[config.mk]
export PLATFORM = asap7
export DESIGN_NAME = input_debouncer
export DESIGN_NICKNAME = d
export VERILOG_FILES = /design/src/rtl/debounce_pkg.sv /design/src/rtl/input_debouncer_sync_chain.sv /design/src/rtl/input_debouncer.sv
export SDC_FILE = /design/constraint.sdc
export NUM_CORES = 1
export LEC_CHECK = 0
export ABC_AREA = 0
export BUFFER_PORTS_ARGS = -buffer_cell BUFx4_ASAP7_75t_R
export CAP_MARGIN = 20
export CORE_AREA = 1 1 5.1 5.3
export CORNER = WC
export CTS_CLUSTER_SIZE = 24
export DETAILED_ROUTE_END_ITERATION = 8
export DIE_AREA = 0 0 6.1 6.3
export PLACE_DENSITY_LB_ADDON = 0.12
export SYNTH_ARGS = -nofsm -noshare
export SYNTH_HDL_FRONTEND = slang
export SYNTH_HIERARCHICAL = 1
export SYNTH_MINIMUM_KEEP_SIZE = 0
export SYNTH_SLANG_ARGS = --single-unit
[constraint.sdc]
# times in ps, capacitances in fF
create_clock -name clk -period 650 [get_ports clk]
set_input_delay 0 -clock clk [delete_from_list [all_inputs] [get_ports clk]]
set_output_delay 0 -clock clk [all_outputs]
set_load 1 [all_outputs]
[src/rtl/debounce_pkg.sv]
// Shared types and default parameter values for the input debouncer and its
// synchroniser.
package debounce_pkg;

  typedef enum logic {STABLE, WAIT} db_state_t;

  localparam int SYNC_STAGES_DEF     = 2;
  localparam int DEBOUNCE_CYCLES_DEF = 4;

endpackage

[src/rtl/input_debouncer_sync_chain.sv]
// Generic multi-flop synchroniser for an asynchronous level; the last stage is
// the clk-domain copy. Reused for other asynchronous inputs.
module sync_chain #(
  parameter int   STAGES    = 2,
  parameter logic RESET_VAL = 1'b0
) (
  input  logic clk,
  input  logic rst_n,
  input  logic d,
  output logic q
);

  logic [STAGES-1:0] chain;

  always_ff @(posedge clk or negedge rst_n) begin
    if (!rst_n) begin
      chain <= {STAGES{RESET_VAL}};
    end else begin
      chain <= {chain[STAGES-2:0], d};
    end
  end

  assign q = chain[STAGES-1];

endmodule

[src/rtl/input_debouncer.sv]
// Synchronises a raw switch level and commits a change to d_out only after it
// has been stable for DEBOUNCE_CYCLES clocks. Optional DEBOUNCE_EDGE_EN adds
// registered rise/fall pulses aligned with the new d_out.
module input_debouncer
  import debounce_pkg::*;
#(
  parameter int   SYNC_STAGES     = SYNC_STAGES_DEF,
  parameter int   DEBOUNCE_CYCLES = DEBOUNCE_CYCLES_DEF,
  parameter logic RESET_VAL       = 1'b0
) (
  input  logic clk,
  input  logic rst_n,
  input  logic d_in,
  output logic d_out,
  output logic busy
`ifdef DEBOUNCE_EDGE_EN
  ,
  output logic rise_pulse,
  output logic fall_pulse
`endif
);

  localparam int              CW       = $clog2(DEBOUNCE_CYCLES + 1);
  localparam logic [CW-1:0]   CNT_LAST = CW'(DEBOUNCE_CYCLES - 1);
  localparam logic [CW-1:0]   CNT_ONE  = CW'(1);

  db_state_t       state, state_nxt;
  logic [CW-1:0]   cnt, cnt_nxt;
  logic            d_out_nxt;
  logic            sync;
  logic            differ;
  logic            commit;

  sync_chain #(
    .STAGES    (SYNC_STAGES),
    .RESET_VAL (RESET_VAL)
  ) u_sync (
    .clk   (clk),
    .rst_n (rst_n),
    .d     (d_in),
    .q     (sync)
  );

  always_ff @(posedge clk or negedge rst_n) begin
    if (!rst_n) begin
      state <= STABLE;
      cnt   <= '0;
      d_out <= RESET_VAL;
    end else begin
      state <= state_nxt;
      cnt   <= cnt_nxt;
      d_out <= d_out_nxt;
    end
  end

  assign differ = (sync != d_out);

  // A reversal back to d_out in WAIT drops the partial count entirely.
  always_comb begin
    state_nxt = state;
    cnt_nxt   = cnt;
    commit    = 1'b0;
    case (state)
      STABLE: begin
        if (differ) begin
          if (DEBOUNCE_CYCLES == 1) begin
            commit = 1'b1;
          end else begin
            state_nxt = WAIT;
            cnt_nxt   = CNT_ONE;
          end
        end
      end
      WAIT: begin
        if (!differ) begin
          state_nxt = STABLE;
          cnt_nxt   = '0;
        end else if (cnt == CNT_LAST) begin
          commit    = 1'b1;
          state_nxt = STABLE;
          cnt_nxt   = '0;
        end else begin
          cnt_nxt = cnt + CNT_ONE;
        end
      end
      default: begin
        state_nxt = STABLE;
        cnt_nxt   = '0;
      end
    endcase
    d_out_nxt = commit ? sync : d_out;
  end

  always_comb begin
    busy = (state == WAIT);
  end

`ifdef DEBOUNCE_EDGE_EN
  // Registered on the commit edge so each pulse lines up with the new d_out.
  always_ff @(posedge clk or negedge rst_n) begin
    if (!rst_n) begin
      rise_pulse <= 1'b0;
      fall_pulse <= 1'b0;
    end else begin
      rise_pulse <= commit & sync;
      fall_pulse <= commit & ~sync;
    end
  end
`endif

endmodule

[asap7_excerpts/config.mk]
# Excerpt of asap7/config.mk
# A value set with ?= is a default, which the design's own settings replace.
export DONT_USE_CELLS          = *x1p*_ASAP7* *xp*_ASAP7*
export DONT_USE_CELLS          += SDF* ICG*
export MIN_ROUTING_LAYER       ?= M2
export MIN_CLK_ROUTING_LAYER   ?= M4
export MAX_ROUTING_LAYER       ?= M7
[asap7_excerpts/tech.lef]
# Excerpt of asap7/lef/asap7_tech_1x_201209.lef
LAYER M1
  TYPE ROUTING ;
  DIRECTION VERTICAL ;
  PITCH 0.036 ;
  WIDTH 0.018 ;
END M1
LAYER M2
  TYPE ROUTING ;
  DIRECTION HORIZONTAL ;
  WIDTH 0.018 ;
  PITCH 0.045 0.036 ;
END M2
LAYER M3
  TYPE ROUTING ;
  DIRECTION VERTICAL ;
  PITCH 0.036 ;
  WIDTH 0.018 ;
END M3
LAYER M4
  TYPE ROUTING ;
  DIRECTION HORIZONTAL ;
  PITCH 0.048 ;
  WIDTH 0.024 ;
END M4
LAYER M5
  TYPE ROUTING ;
  DIRECTION VERTICAL ;
  PITCH 0.048 ;
  WIDTH 0.024 ;
END M5
LAYER M6
  TYPE ROUTING ;
  DIRECTION HORIZONTAL ;
  PITCH 0.064 ;
  WIDTH 0.032 ;
END M6
LAYER M7
  TYPE ROUTING ;
  DIRECTION VERTICAL ;
  PITCH 0.064 ;
  WIDTH 0.032 ;
  TYPE ROUTING ;
  DIRECTION VERTICAL ;
END M7
# Excerpt of asap7/lef/asap7sc7p5t_28_R_1x_220121a.lef
SITE asap7sc7p5t
  CLASS CORE ;
  SIZE 0.054 BY 0.270 ;
END asap7sc7p5t
[asap7_excerpts/setRC.tcl]
# Excerpt of asap7/setRC.tcl
# kohm/um and fF/um, for estimates until the routed wires are extracted.
set_layer_rc -layer M2 -resistance 4.62311E-02 -capacitance 1.84542E-01
set_layer_rc -layer M3 -resistance 3.63251E-02 -capacitance 1.53955E-01
set_layer_rc -layer M4 -resistance 2.03083E-02 -capacitance 1.89434E-01
set_layer_rc -layer M5 -resistance 1.93005E-02 -capacitance 1.71593E-01
set_layer_rc -layer M6 -resistance 1.18619E-02 -capacitance 1.76146E-01
set_layer_rc -layer M7 -resistance 1.25311E-02 -capacitance 1.47030E-01
set_wire_rc -signal -resistance 3.23151E-02 -capacitance 1.73323E-01
set_wire_rc -clock -resistance 5.13971E-02 -capacitance 1.44549E-01
[asap7_excerpts/cells.lib]
/* Excerpt of the cell library that the flow read, with its values unchanged. It holds, for a
   selection of cell families, the type with the most total area after synthesis of the first run.
   Some cells of the worst setup path after layout of the first run are included. Some of that
   path's arcs have their delay table, in full. Further tables are examples, with their first few
   index points only. All files have the units and conditions of the first. Other cells, attributes
   and tables are omitted. */
/* asap7/lib/NLDM/asap7sc7p5t_AO_RVT_SS_nldm_211120.lib.gz */
library (asap7sc7p5t_AO_RVT_SS_nldm_211120) {
  delay_model : table_lookup;
  capacitive_load_unit (1,ff);
  leakage_power_unit : "1pW";
  time_unit : "1ps";
  voltage_unit : "1V";
  nom_temperature : 100;
  nom_voltage : 0.63;
  operating_conditions (PVT_0P63V_100C) {
    process : 1;
    temperature : 100;
    voltage : 0.63;
  }
  cell (AO21x1_ASAP7_75t_R) {
    area : 0.08748;
    leakage_power () {
      value : 1595.57;
    }
    pin (Y) {
      direction : output;
      function : "(A1 * A2) + (B)";
      max_capacitance : 46.08;
    }
    pin (A1) {
      direction : input;
      capacitance : 0.514506;
    }
    pin (A2) {
      direction : input;
      capacitance : 0.528252;
    }
    pin (B) {
      direction : input;
      capacitance : 0.529141;
    }
  }
}
/* asap7/lib/NLDM/asap7sc7p5t_INVBUF_RVT_SS_nldm_220122.lib.gz */
library (asap7sc7p5t_INVBUF_RVT_SS_nldm_211120) {
  lu_table_template (delay_template_7x7_x1) {
    variable_1 : input_net_transition;
    variable_2 : total_output_net_capacitance;
  }
  cell (INVx3_ASAP7_75t_R) {
    area : 0.0729;
    pin (Y) {
      direction : output;
      function : "!A";
      max_capacitance : 92.16;
      timing () {
        related_pin : "A";
        timing_sense : negative_unate;
        timing_type : combinational;
        cell_rise (delay_template_7x7_x1) {
          index_1 ("5, 10, 20, 40, 80, 160, 320");
          index_2 ("1.44, 2.88, 5.76, 11.52, 23.04, 46.08, 92.16");
          values ( \
            "7.89883, 11.0951, 17.2875, 29.6614, 54.2702, 103.538, 201.881", \
            "9.6285, 12.7958, 19.0848, 31.4124, 56.0521, 105.197, 203.59", \
            "12.6526, 16.4988, 22.6516, 35.0887, 59.7013, 108.839, 207.188", \
            "16.6741, 22.0196, 30.0672, 42.6919, 67.225, 116.441, 214.339", \
            "21.7425, 29.1648, 40.5314, 56.9898, 82.3563, 130.745, 229.26", \
            "28.1855, 38.4913, 54.226, 77.2966, 110.864, 160.448, 259.1", \
            "36.462, 50.1739, 71.7124, 103.946, 150.707, 218.588, 320.473" \
          );
        }
      }
    }
    pin (A) {
      direction : input;
      capacitance : 1.64217;
    }
  }
}
/* asap7/lib/NLDM/asap7sc7p5t_OA_RVT_SS_nldm_211120.lib.gz */
library (asap7sc7p5t_OA_RVT_SS_nldm_211120) {
  lu_table_template (delay_template_7x7_x1) {
    variable_1 : input_net_transition;
    variable_2 : total_output_net_capacitance;
  }
  power_lut_template (power_template_7x7_x1) {
    variable_1 : input_transition_time;
    variable_2 : total_output_net_capacitance;
  }
  cell (OA31x2_ASAP7_75t_R) {
    area : 0.2187;
    leakage_power () {
      value : 2575.97;
    }
    pin (Y) {
      direction : output;
      function : "(A1 * B1) + (A2 * B1) + (A3 * B1)";
      max_capacitance : 92.16;
      timing () {
        related_pin : "A3";
        timing_sense : positive_unate;
        timing_type : combinational;
        cell_rise (delay_template_7x7_x1) {
          index_1 ("5, 10, 20, 40, 80, 160, 320");
          index_2 ("1.44, 2.88, 5.76, 11.52, 23.04, 46.08, 92.16");
          values ( \
            "36.4875, 42.6243, 53.1093, 72.2746, 109.447, 183.344, 330.932", \
            "37.7795, 43.9261, 54.4157, 73.5802, 110.757, 184.658, 332.247", \
            "40.6946, 46.8246, 57.309, 76.4643, 113.659, 187.566, 335.158", \
            "47.346, 53.4093, 63.8644, 83.0351, 120.248, 194.174, 341.778", \
            "58.6115, 64.9018, 75.5056, 94.6762, 131.932, 205.867, 353.47", \
            "74.6963, 81.337, 92.1461, 111.622, 149.265, 223.227, 370.778", \
            "98.6567, 106.013, 117.51, 137.285, 174.748, 249.097, 396.822" \
          );
        }
      }
      internal_power () {
        related_pin : "B1";
        when : "(!A1 * !A2 * A3)";
        rise_power (power_template_7x7_x1) {
          index_1 ("5, 10");
          index_2 ("1.44, 2.88");
          values ( \
            "0.137822, 0.142728", \
            "0.136596, 0.14113" \
          );
        }
      }
    }
    pin (A1) {
      direction : input;
      capacitance : 0.82115;
    }
    pin (A2) {
      direction : input;
      capacitance : 0.825409;
    }
    pin (A3) {
      direction : input;
      capacitance : 1.00409;
    }
    pin (B1) {
      direction : input;
      capacitance : 0.466158;
    }
  }
}
/* asap7/lib/NLDM/asap7sc7p5t_SEQ_RVT_SS_nldm_220123.lib */
library (asap7sc7p5t_SEQ_RVT_SS_nldm_220123) {
  lu_table_template (delay_template_7x7) {
    variable_1 : input_net_transition;
    variable_2 : total_output_net_capacitance;
  }
  power_lut_template (passive_power_template_7x1) {
    variable_1 : input_transition_time;
  }
  cell (DFFASRHQNx1_ASAP7_75t_R) {
    area : 0.37908;
    leakage_power () {
      value : 4004.39;
    }
    pin (QN) {
      direction : output;
      function : "IQN";
      max_capacitance : 46.08;
      timing () {
        related_pin : "CLK";
        timing_sense : non_unate;
        timing_type : rising_edge;
        cell_fall (delay_template_7x7) {
          index_1 ("5, 10, 20, 40, 80, 160, 320");
          index_2 ("0.72, 1.44, 2.88, 5.76, 11.52, 23.04, 46.08");
          values ( \
            "80.3453, 89.6984, 103.894, 124.444, 157.11, 215.258, 327.35", \
            "82.1774, 91.5516, 105.75, 126.286, 158.988, 217.08, 329.112", \
            "85.879, 95.2297, 109.433, 129.978, 162.66, 220.817, 332.963", \
            "92.7843, 102.134, 116.347, 136.878, 169.595, 227.733, 339.94", \
            "103.8, 113.186, 127.4, 147.952, 180.674, 238.76, 350.848", \
            "119.48, 128.851, 143.06, 163.615, 196.357, 254.443, 366.515", \
            "141.763, 151.05, 165.217, 185.76, 218.484, 276.574, 388.898" \
          );
        }
      }
    }
    pin (CLK) {
      direction : input;
      capacitance : 0.433982;
      internal_power () {
        when : "(!D * !RESETN * !SETN * !QN)";
        rise_power (passive_power_template_7x1) {
          index_1 ("5, 10, 20");
          values ( \
            "0.212268, 0.210696, 0.208206" \
          );
        }
      }
    }
    pin (D) {
      direction : input;
      capacitance : 0.527811;
    }
    pin (RESETN) {
      direction : input;
      capacitance : 0.704025;
    }
    pin (SETN) {
      direction : input;
      capacitance : 1.02641;
    }
    ff (IQN,IQNN) {
      clear : "!SETN";
      clocked_on : "CLK";
      next_state : "!D";
      preset : "!RESETN";
    }
  }
}
== The excerpt's cells in the synthesized netlist of the first run ==
{| class="wikitable"
|+ Cells by type
! cell type !! number !! total area (um2)
|-
| DFFASRHQNx1 || 7 || 2.654
|-
| OA31x2 || 1 || 0.219
|-
| AO21x1 || 2 || 0.175
|-
| INVx3 || 2 || 0.146
|-
| types not in the excerpt (13) || 17 || 1.443
|-
| all cells || 29 || 4.636
|}

== Slew, load and delay along the final worst setup path of the first run ==
With extracted wires. A load is pins plus wire; the timer also models wire resistance, so a delay can differ from the table's value at that load.

* Path type: register to register
* Clock arrival at the launching flip-flop: 54.0 ps

{| class="wikitable"
|+ Arc by arc
! cell type !! arc !! transitions !! input wire delay (ps) !! slew at the input (ps) !! load capacitance (fF) !! cell delay (ps) !! output arrival (ps)
|-
| DFFASRHQNx1 || CLK -> QN || rise -> fall || 0.0 || 22.9 || 1.70 || 98.7 || 152.7
|-
| INVx3 || A -> Y || fall -> rise || 0.1 || 47.8 || 2.08 || 20.2 || 173.0
|-
| XNOR2x1 || B -> Y || rise -> rise || 0.2 || 23.7 || 4.41 || 46.4 || 219.6
|-
| AND3x1 || C -> Y || rise -> rise || 0.6 || 80.0 || 1.10 || 50.5 || 270.7
|-
| OA31x2 || A3 -> Y || rise -> rise || 0.1 || 27.1 || 0.59 || 39.4 || 310.2
|}

* Arrival: 310.2 ps
* Required time: 675.9 ps
* Slack: 365.7 ps

==> flow_metrics.tcl, run 1 <==
set metrics [dict create \
    outcome "finished, final reports clean" \
    drv_slew 0 \
    relSlewSlack 0.7131 \
    critPathLaunchType "flip-flop" \
    numPortBuffers 4 \
    vias 306 \
    hold_start "d_in" \
    reg2reg_slack_ps 366 \
    critPathCaptureType "flip-flop" \
    clockBufferDepth 2 \
    synthCells 29 \
    final_common_cell "BUFx2" \
    drive_gt1_frac 0.4468 \
    hold_path_depth 3 \
    path_buf_inv 1 \
    rsz0062_at_grt "false" \
    worst_slew_pin_slew_ps 91.82 \
    reg2reg_from "u_sync/chain[1]" \
    path_class "flip-flop to flip-flop" \
    dieHeight_um 6.300 \
    max_stage_delay_ps 99 \
    io_pins 5 \
    grt_use_total 0.02682 \
    cts-root-buf "BUFx2" \
    wl_m3_um 30 \
    fin_skew_ps 3.102 \
    final_cell_mix "BUFx2 (9), DFFASRHQNx1 (7), TIEHIx1 (7)" \
    power.density_nw_per_um2 6087 \
    wirelength_um 66 \
    clock-sinks 7 \
    setup_viol 0 \
    ys_seq_elements 7 \
    grt_pass1_wl_um 116 \
    reg2reg_depth 4 \
    synth_area_sq_um 4.636 \
    grt_max_degree 8 \
    h-tree-depth 1 \
    die_area_sq_um 38.43 \
    finalCriticalPeriod_ps 284.3 \
    finalCritPeriodShare 0.4375 \
    area_growth_pct 46.55 \
    start_util 0.2826 \
    grt-ovfl-total 0 \
    min_to "u_sync/chain[0]" \
    wl_per_cell_um 0.8571 \
    post-route-drc-count 0 \
    yosysSeqAreaShare 0.5723 \
    crit_arrival_ps 310 \
    dr_wl_m4_um 5 \
    fin_tns_setup_ps 0 \
    die_w_um 6.100 \
    final_cells 77 \
    fmax_mhz 3517 \
    m2Wirelength_um 26 \
    critPathTopFamily "flip-flops" \
    r2r_end "cnt[1]" \
    yosysTopAreaCell "DFFASRHQNx1" \
    cp_slowest_cell "DFFASRHQNx1" \
    core_area_sq_um 16.40 \
    ys_types 17 \
    irDropWorstVdd_uv 1288 \
    multi_input_area_sq_um 1.560 \
    cts_made_buffers 3 \
    final_hold_viol_count 0 \
    via_per_inst 3.974 \
    worstPathCellList "INVx3 > XNOR2x1 > AND3x1 > OA31x2" \
    layout.nets 51 \
    ctsResizeCount 0 \
    synthTopCellsByArea "DFFASRHQNx1 (57%), OA31x2 (4.7%), AO21x1 (3.8%), NOR2x1 (3.8%), XNOR2x1 (3.8%)" \
    gp_congestion 0.4868 \
    pre_cts_slack_ps 367.5 \
    grt_pass1_vias 292 \
    insertion_delay_ps 54 \
    drtAntennaViolNets 0 \
    fin_util 0.4142 \
    n_antenna_cell 0 \
    cts_tree "built" \
    finalHoldWorstSlack_ps 10.08 \
    synth.avg_cell_area_sq_um 0.1599 \
    critPathRequiredTime_ps 676 \
    fin_ws_ps 365.7 \
    fp-row-count 15 \
    p_leak_nw 54.43 \
    cts.clk_slew.worst_paths_ps 23 \
    place_inst 68 \
    first_iter_violations 2 \
    synth_top_cell_area_share 0.5723 \
    fill_cells 95 \
    yosysWarnings 33 \
    dpl.hpwl_um 49.70 \
    drt_pass1_iterations 2 \
    crit_fanout 6 \
    seq_area_sq_um 2.654 \
    maxCapViolCount 0 \
    hold_path.class "input pin to flip-flop" \
    hold_buffers 5 \
    cts_setup_buffers 0 \
]
-- routing by layer --
metal  track usage  part of all wire  vias up
M1               -                 -      119
M2         0.04688              0.39      171
M3         0.04312              0.45       10
M4         0.02064             0.076        6
M5         0.02503             0.061        0
M6               0                 0        0
M7               0                 0        -
-- cells in the mapped netlist --
master and n:
DFFASRHQNx1 7, AND3x1 1, OA31x2 1, AND2x2 1
OA211x2 1, XNOR2x1 1, OAI21x1 1, INVx2 1
OA21x2 1, OR4x1 1, AO21x1 2, AND4x2 1
TIEHIx1 2, INVx1 3, INVx3 2, NOR2x1 2
NAND2x1 1
-- state kept, by name, summed over array words and instances (netlist names) --
register / count
busy: 1
cnt: 3
d_out: 1
u_sync/chain: 2
-- tightest hold or removal path, delay by kind of cell --
kind,cells,cell delay (ps)
buffers and inverters,3,87
-- cell families (layout without fill, tap and decap cells) --
kind of cell	Yosys count	count (layout)	share of synthesized area
DFF	7	7	0.5723
xor gates and xnor gates	1	1	0.03774
and+or+nand+nor	7	7	0.1415
buffers and inverters	6	19	0.07233
AOI/OAI and AO/OA	6	6	0.1572
other	2	7	0.01887
-- through the flow --
step                instance area [sq um]  power, mW
floorplan                           4.855    0.02872
global placement                    6.138    0.03255
detailed placement                  6.138    0.03279
CTS                                 6.794    0.04171
global route                        6.794    0.04313
finish                              6.794    0.04136
-- where the power goes --
| part | internal (mW) | switching, mW | leakage, nW |
|---|---|---|---|
| Combinational | 0.00894 | 0.00717 | 34.5 |
| Clock | 0.00481 | 0.00369 | 3.77 |
| Sequential | 0.0130 | 0.00372 | 16.1 |
-- worst max-delay path by stage --
stage / slack, ps / endpoint / startpoint / cells after the start
CTS: 367 / cnt[1] / u_sync/chain[1] / 4
detailed placement: 367 / cnt[1] / u_sync/chain[1] / 4
finish: 366 / cnt[1] / u_sync/chain[1] / 4
global placement: 369 / cnt[1] / u_sync/chain[1] / 4
floorplan: 375 / cnt[1] / u_sync/chain[1] / 4
global route: 361 / cnt[1] / u_sync/chain[1] / 4
-- cell type report --
cell class | instances | share of cell area
Tap cell | 30 | 0.1288
Timing Repair Buffer | 9 | 0.1137
Multi-Input combinational cell | 14 | 0.2296
Inverter | 6 | 0.04936
Tie cell | 7 | 0.04506
Clock buffer | 4 | 0.04292
Sequential cell | 7 | 0.3906
No activity file was read; power rests on OpenSTA's default activity.
==> run 2: changes to the inputs <==
==> constraint.sdc (replaced) <==
# times in ps, capacitances in fF
create_clock -name clk -period 270 [get_ports clk]
set_input_delay 0 -clock clk [delete_from_list [all_inputs] [get_ports clk]]
set_output_delay 0 -clock clk [all_outputs]
set_load 1 [all_outputs]
==> flow_metrics.tcl, run 2 (synthesis results as in run 1) <==
set metrics [dict create \
    p_switching_mw 0.03648 \
    insertion_delay_ps 54 \
    core_area_sq_um 16.40 \
    drive_gt1_frac 0.4800 \
    reg2reg_from "u_sync/chain[1]" \
    io_pins 5 \
    hold_start "d_in" \
    worstPathCellList "INVx3 > XNOR2x1 > AND3x1 > OA31x2" \
    critPathRequiredTime_ps 295 \
    relSlewSlack 0.7815 \
    fp-row-count 15 \
    largest_reg_flops 3 \
    start_util 0.2826 \
    drtAntennaViolNets 0 \
    crit_arrival_ps 304 \
    cts_tree "built" \
    p_int_mw 0.06716 \
    critPathLaunchType "flip-flop" \
    grt_pass1_wl_um 123 \
    finalCritPeriodShare 1.035 \
    layout.nets 54 \
    highest_layer "M5" \
    wl_per_cell_um 0.9000 \
    n_antenna_cell 0 \
    dieHeight_um 6.300 \
    dpl.hpwl_um 54.20 \
    numPortBuffers 4 \
    max_stage_delay_ps 99 \
    crit_fanout 5 \
    setup_viol 1 \
    vias 328 \
    wirelength_um 72 \
    rsz0062_at_grt "true" \
    pre_cts_slack_ps -5.550 \
    final_cell_mix "BUFx2 (12), DFFASRHQNx1 (7), TIEHIx1 (7)" \
    largest_register "cnt" \
    hold_path_depth 3 \
    biggestRegsByFlops "cnt (3), u_sync/chain (2)" \
    cts-root-buf "BUFx2" \
    die_area_sq_um 38.43 \
    path_class "flip-flop to flip-flop" \
    power_frac_comb 0.426 \
    power.density_nw_per_um2 14790 \
    fill_cells 98 \
    p_leak_nw 57.23 \
    final_common_cell "BUFx2" \
    area_growth_pct 51.27 \
    m2Wirelength_um 26 \
    p_clk_frac 0.198 \
    cp_slowest_cell "DFFASRHQNx1" \
    grt_max_degree 8 \
    grt-ovfl-total 0 \
    die_w_um 6.100 \
    worst_slew_pin_slew_ps 69.91 \
    grt_use_total 0.02760 \
    power_mw 0.1037 \
    r2r_end "cnt[1]" \
    fin_ws_ps -9.510 \
    post-route-drc-count 0 \
    fin_util 0.4276 \
    placed_area_sq_um 6.357 \
    dr_wl_m4_um 5 \
    cts_made_buffers 3 \
    maxCapViolCount 0 \
    outcome "finished, violations left" \
    clockBufferDepth 2 \
    via_per_inst 4.100 \
    reg2reg_slack_ps -10 \
    drv_slew 0 \
    gp_congestion 0.4864 \
    grt_pass1_vias 328 \
    final_cell_area_sq_um 7.013 \
    seqPwrFrac 0.376 \
    finalCriticalPeriod_ps 279.5 \
    drt_pass1_iterations 1 \
    fmax_mhz 3578 \
    finalHoldWorstSlack_ps 9.784 \
    swShare 0.3518 \
    path_buf_inv 1 \
    reg2reg_depth 4 \
    wl_m3_um 37 \
    hold_path.class "input pin to flip-flop" \
    min_to "u_sync/chain[0]" \
    critPathCaptureType "flip-flop" \
    fin_skew_ps 3.116 \
    clock-sinks 7 \
    final_hold_viol_count 0 \
    first_iter_violations 0 \
    violations "setup timing" \
    cts.clk_slew.worst_paths_ps 24 \
    h-tree-depth 1 \
    irDropWorstVdd_uv 3596 \
    critPathTopFamily "flip-flops" \
]
## run 2: power by group through the flow
stage / Clock [mW] / Sequential, mW / Combinational, mW
after floorplan: 0 / 0.0397 / 0.0294
after global placement: 0 / 0.0393 / 0.0425
after detailed placement: 0 / 0.0396 / 0.0433
after CTS: 0.0208 / 0.0392 / 0.0444
after global routing: 0.0221 / 0.0396 / 0.0460
final: 0.0205 / 0.0390 / 0.0442
## run 2: stage by stage
step	TNS, ps	cells
CTS	-7.123	80
detailed placement	-5.550	71
finish	-9.510	80
floorplan	-5.018	34
global route	-18.31	80
global placement	-4.156	71
## run 2: worst reg2reg max path, stage by stage, from the launching register on
cell and delay, ps:
DFFASRHQNx1 99, INVx3 20, XNOR2x1 43, AND3x1 49, OA31x2 39
## run 2: worst max-delay path by stage
| stage | from | to | slack, ps | depth (start not counted) |
|---|---|---|---|---|
| detailed placement | u_sync/chain[1] | cnt[1] | -6 | 4 |
| global route | u_sync/chain[1] | cnt[1] | -13 | 4 |
| CTS | u_sync/chain[1] | cnt[1] | -7 | 4 |
| global placement | u_sync/chain[1] | cnt[1] | -4 | 4 |
| finish | u_sync/chain[1] | cnt[1] | -10 | 4 |
| floorplan | u_sync/chain[1] | cnt[1] | -5 | 4 |
## run 2: timing repair
action                     4_1_cts  5_1_grt
hold endpoints to repair         8        0
setup buffers                    0        0
pin swaps                        0        1
hold buffers                     5        0
resized for setup                0        0
setup endpoints to repair        1        2
## run 2: area by class of cell
type | instances | area, sq um | area share
Tap cell | 30 | 0.8748 | 0.1247
Timing Repair Buffer | 12 | 0.9914 | 0.1414
Inverter | 6 | 0.3353 | 0.04782
Multi-Input combinational cell | 14 | 1.560 | 0.2225
Tie cell | 7 | 0.3062 | 0.04366
Sequential cell | 7 | 2.654 | 0.3784
Clock buffer | 4 | 0.2916 | 0.04158
## run 2: routing by layer
layer  up-vias  track usage
M7           -            0
M6           0            0
M5           0      0.01959
M4           7      0.02064
M3          12      0.05045
M2         184      0.04688
M1         125            -
==> run 3: changes to the inputs <==
--- a/config.mk
+++ b/config.mk
@@ -8,11 +8,11 @@
 export ABC_AREA = 0
 export BUFFER_PORTS_ARGS = -buffer_cell BUFx4_ASAP7_75t_R
 export CAP_MARGIN = 20
-export CORE_AREA = 1 1 5.1 5.3
+export CORE_AREA = 1.2 1.2 5.3 5.5
 export CORNER = WC
 export CTS_CLUSTER_SIZE = 24
 export DETAILED_ROUTE_END_ITERATION = 8
-export DIE_AREA = 0 0 6.1 6.3
+export DIE_AREA = 0 0 6.5 6.7
 export PLACE_DENSITY_LB_ADDON = 0.12
 export SYNTH_ARGS = -nofsm -noshare
 export SYNTH_HDL_FRONTEND = slang
==> flow_metrics.tcl, run 3 (synthesis results as in run 1) <==
set metrics [dict create \
    critPathRequiredTime_ps 297 \
    fin_util 0.4320 \
    crit_arrival_ps 304 \
    maxCapViolCount 0 \
    dpl.hpwl_um 53.70 \
    crit_fanout 5 \
    critPathLaunchType "flip-flop" \
    irDropWorstVdd_uv 3234 \
    cts_tree "built" \
    vias 302 \
    start_util 0.2826 \
    path_buf_inv 1 \
    fin_ws_ps -7.013 \
    drtAntennaViolNets 0 \
    critPathCaptureType "flip-flop" \
    fp-row-count 15 \
    grt_use_m2 0.03976 \
    relSlewSlack 0.7871 \
    wl_per_cell_um 0.8765 \
    biggestRegsByFlops "cnt (3), u_sync/chain (2)" \
    io_pins 5 \
    rsz0062_at_grt "true" \
    clockBufferDepth 2 \
    grt_max_degree 8 \
    final_cell_mix "BUFx2 (13), DFFASRHQNx1 (7), TIEHIx1 (7)" \
    violations "setup timing" \
    cts_made_buffers 3 \
    die_w_um 6.500 \
    gr-usage-m4 0.02619 \
    power_mw 0.1033 \
    outcome "finished, violations left" \
    power.density_nw_per_um2 14570 \
    core_area_sq_um 16.40 \
    setup_viol 1 \
    largest_reg_flops 3 \
    p_leak_nw 58.17 \
    path_class "flip-flop to flip-flop" \
    area_growth_pct 52.84 \
    hold_path.class "input pin to flip-flop" \
    drive_gt1_frac 0.4902 \
    gp_congestion 0.4688 \
    worst_slew_pin_slew_ps 68.12 \
    dieHeight_um 6.700 \
    via_per_inst 3.728 \
    critPathTopFamily "flip-flops" \
    grt_use_total 0.02483 \
    worstPathCellList "INVx3 > XNOR2x1 > AND3x1 > OA31x2" \
    layout.nets 55 \
    finalCritPeriodShare 1.026 \
    numPortBuffers 4 \
    cts-root-buf "BUFx2" \
    n_antenna_cell 0 \
    drt_pass1_iterations 2 \
    h-tree-depth 1 \
    fill_cells 96 \
    placed_area_sq_um 6.357 \
    final_hold_viol_count 0 \
    final_cells 81 \
    first_iter_violations 8 \
    grt-ovfl-total 0 \
    ctsResizeCount 0 \
    drv_slew 0 \
    finalHoldWorstSlack_ps 9.851 \
    fmax_mhz 3610 \
    fin_skew_ps 3.438 \
    cts.clk_slew.worst_paths_ps 22 \
    finalCriticalPeriod_ps 277.0 \
    largest_register "cnt" \
    grt.m3_usage 0.05030 \
    wirelength_um 71 \
    clock-sinks 7 \
    final_common_cell "BUFx2" \
    die_area_sq_um 43.55 \
    grt_pass1_wl_um 123 \
    grt_pass1_vias 306 \
    post-route-drc-count 0 \
    place_inst 71 \
    insertion_delay_ps 55 \
    grt-busiest-layer "M3" \
    cp_slowest_cell "DFFASRHQNx1" \
    max_stage_delay_ps 98 \
    final_cell_area_sq_um 7.086 \
]
==> run 3: changes by cell type in the layout (fill, tap and decap cells not counted), sizes merged <==
| cell | delta |
|---|---|
| BUF | +1 |
==> run 3: path summary, 6_finish.rpt <==
check / startpoint / to / slack, ps / cells past startpoint
worst min register to register: u_sync/chain[0] / u_sync/chain[1] / 76 / 1
worst max register to register: u_sync/chain[1] / cnt[1] / -7 / 4
worst min-delay path: d_in / u_sync/chain[0] / 10 / 3
max in group asynchronous: rst_n / u_sync/chain[1] / 235 / 4
worst max-delay path: u_sync/chain[1] / cnt[1] / -7 / 4
min in group asynchronous: rst_n / cnt[2] / 16 / 4
==> run 3: stage by stage <==
| stage | TNS (ps) | worst slack (ps) |
|---|---|---|
| CTS | -11.44 | -8.506 |
| global placement | -3.505 | -3.505 |
| finish | -7.013 | -7.013 |
| floorplan | -5.018 | -5.018 |
| global route | -21.00 | -12.78 |
| detailed placement | -6.565 | -6.565 |
==> run 3: cell type report <==
type,count,area (sq um),share of cell area
Sequential cell,7,2.654,0.3745
Multi-Input combinational cell,14,1.560,0.2202
Timing Repair Buffer,13,1.064,0.1502
Tap cell,30,0.8748,0.1235
Inverter,6,0.3353,0.04733
Tie cell,7,0.3062,0.04321
Clock buffer,4,0.2916,0.04115
==> run 3: layer usage <==
layer / wire length [um] / vias to the layer above
M7: 0 / -
M6: 0 / 0
M5: 1 / 0
M4: 6 / 4
M3: 39 / 9
M2: 23 / 162
M1: - / 127
==> run 3: repair_timing <==
item                                    in CTS  in global routing
hold buffers                                 5                  0
endpoints found under the setup margin       2                  3
pin swaps                                    1                  1
setup buffers                                1                  0
hold endpoints to repair                     8                  0
==> run 3: power by group <==
group	internal (mW)	total (mW)	switching [mW]
registers	0.0312	0.0390	0.00780
clock network	0.0116	0.0205	0.00892
logic	0.0245	0.0437	0.0192
==> run 3: worst min-delay path: cells and delay by family <==
family                 cells  cell delay, ps
buffers and inverters      3              87
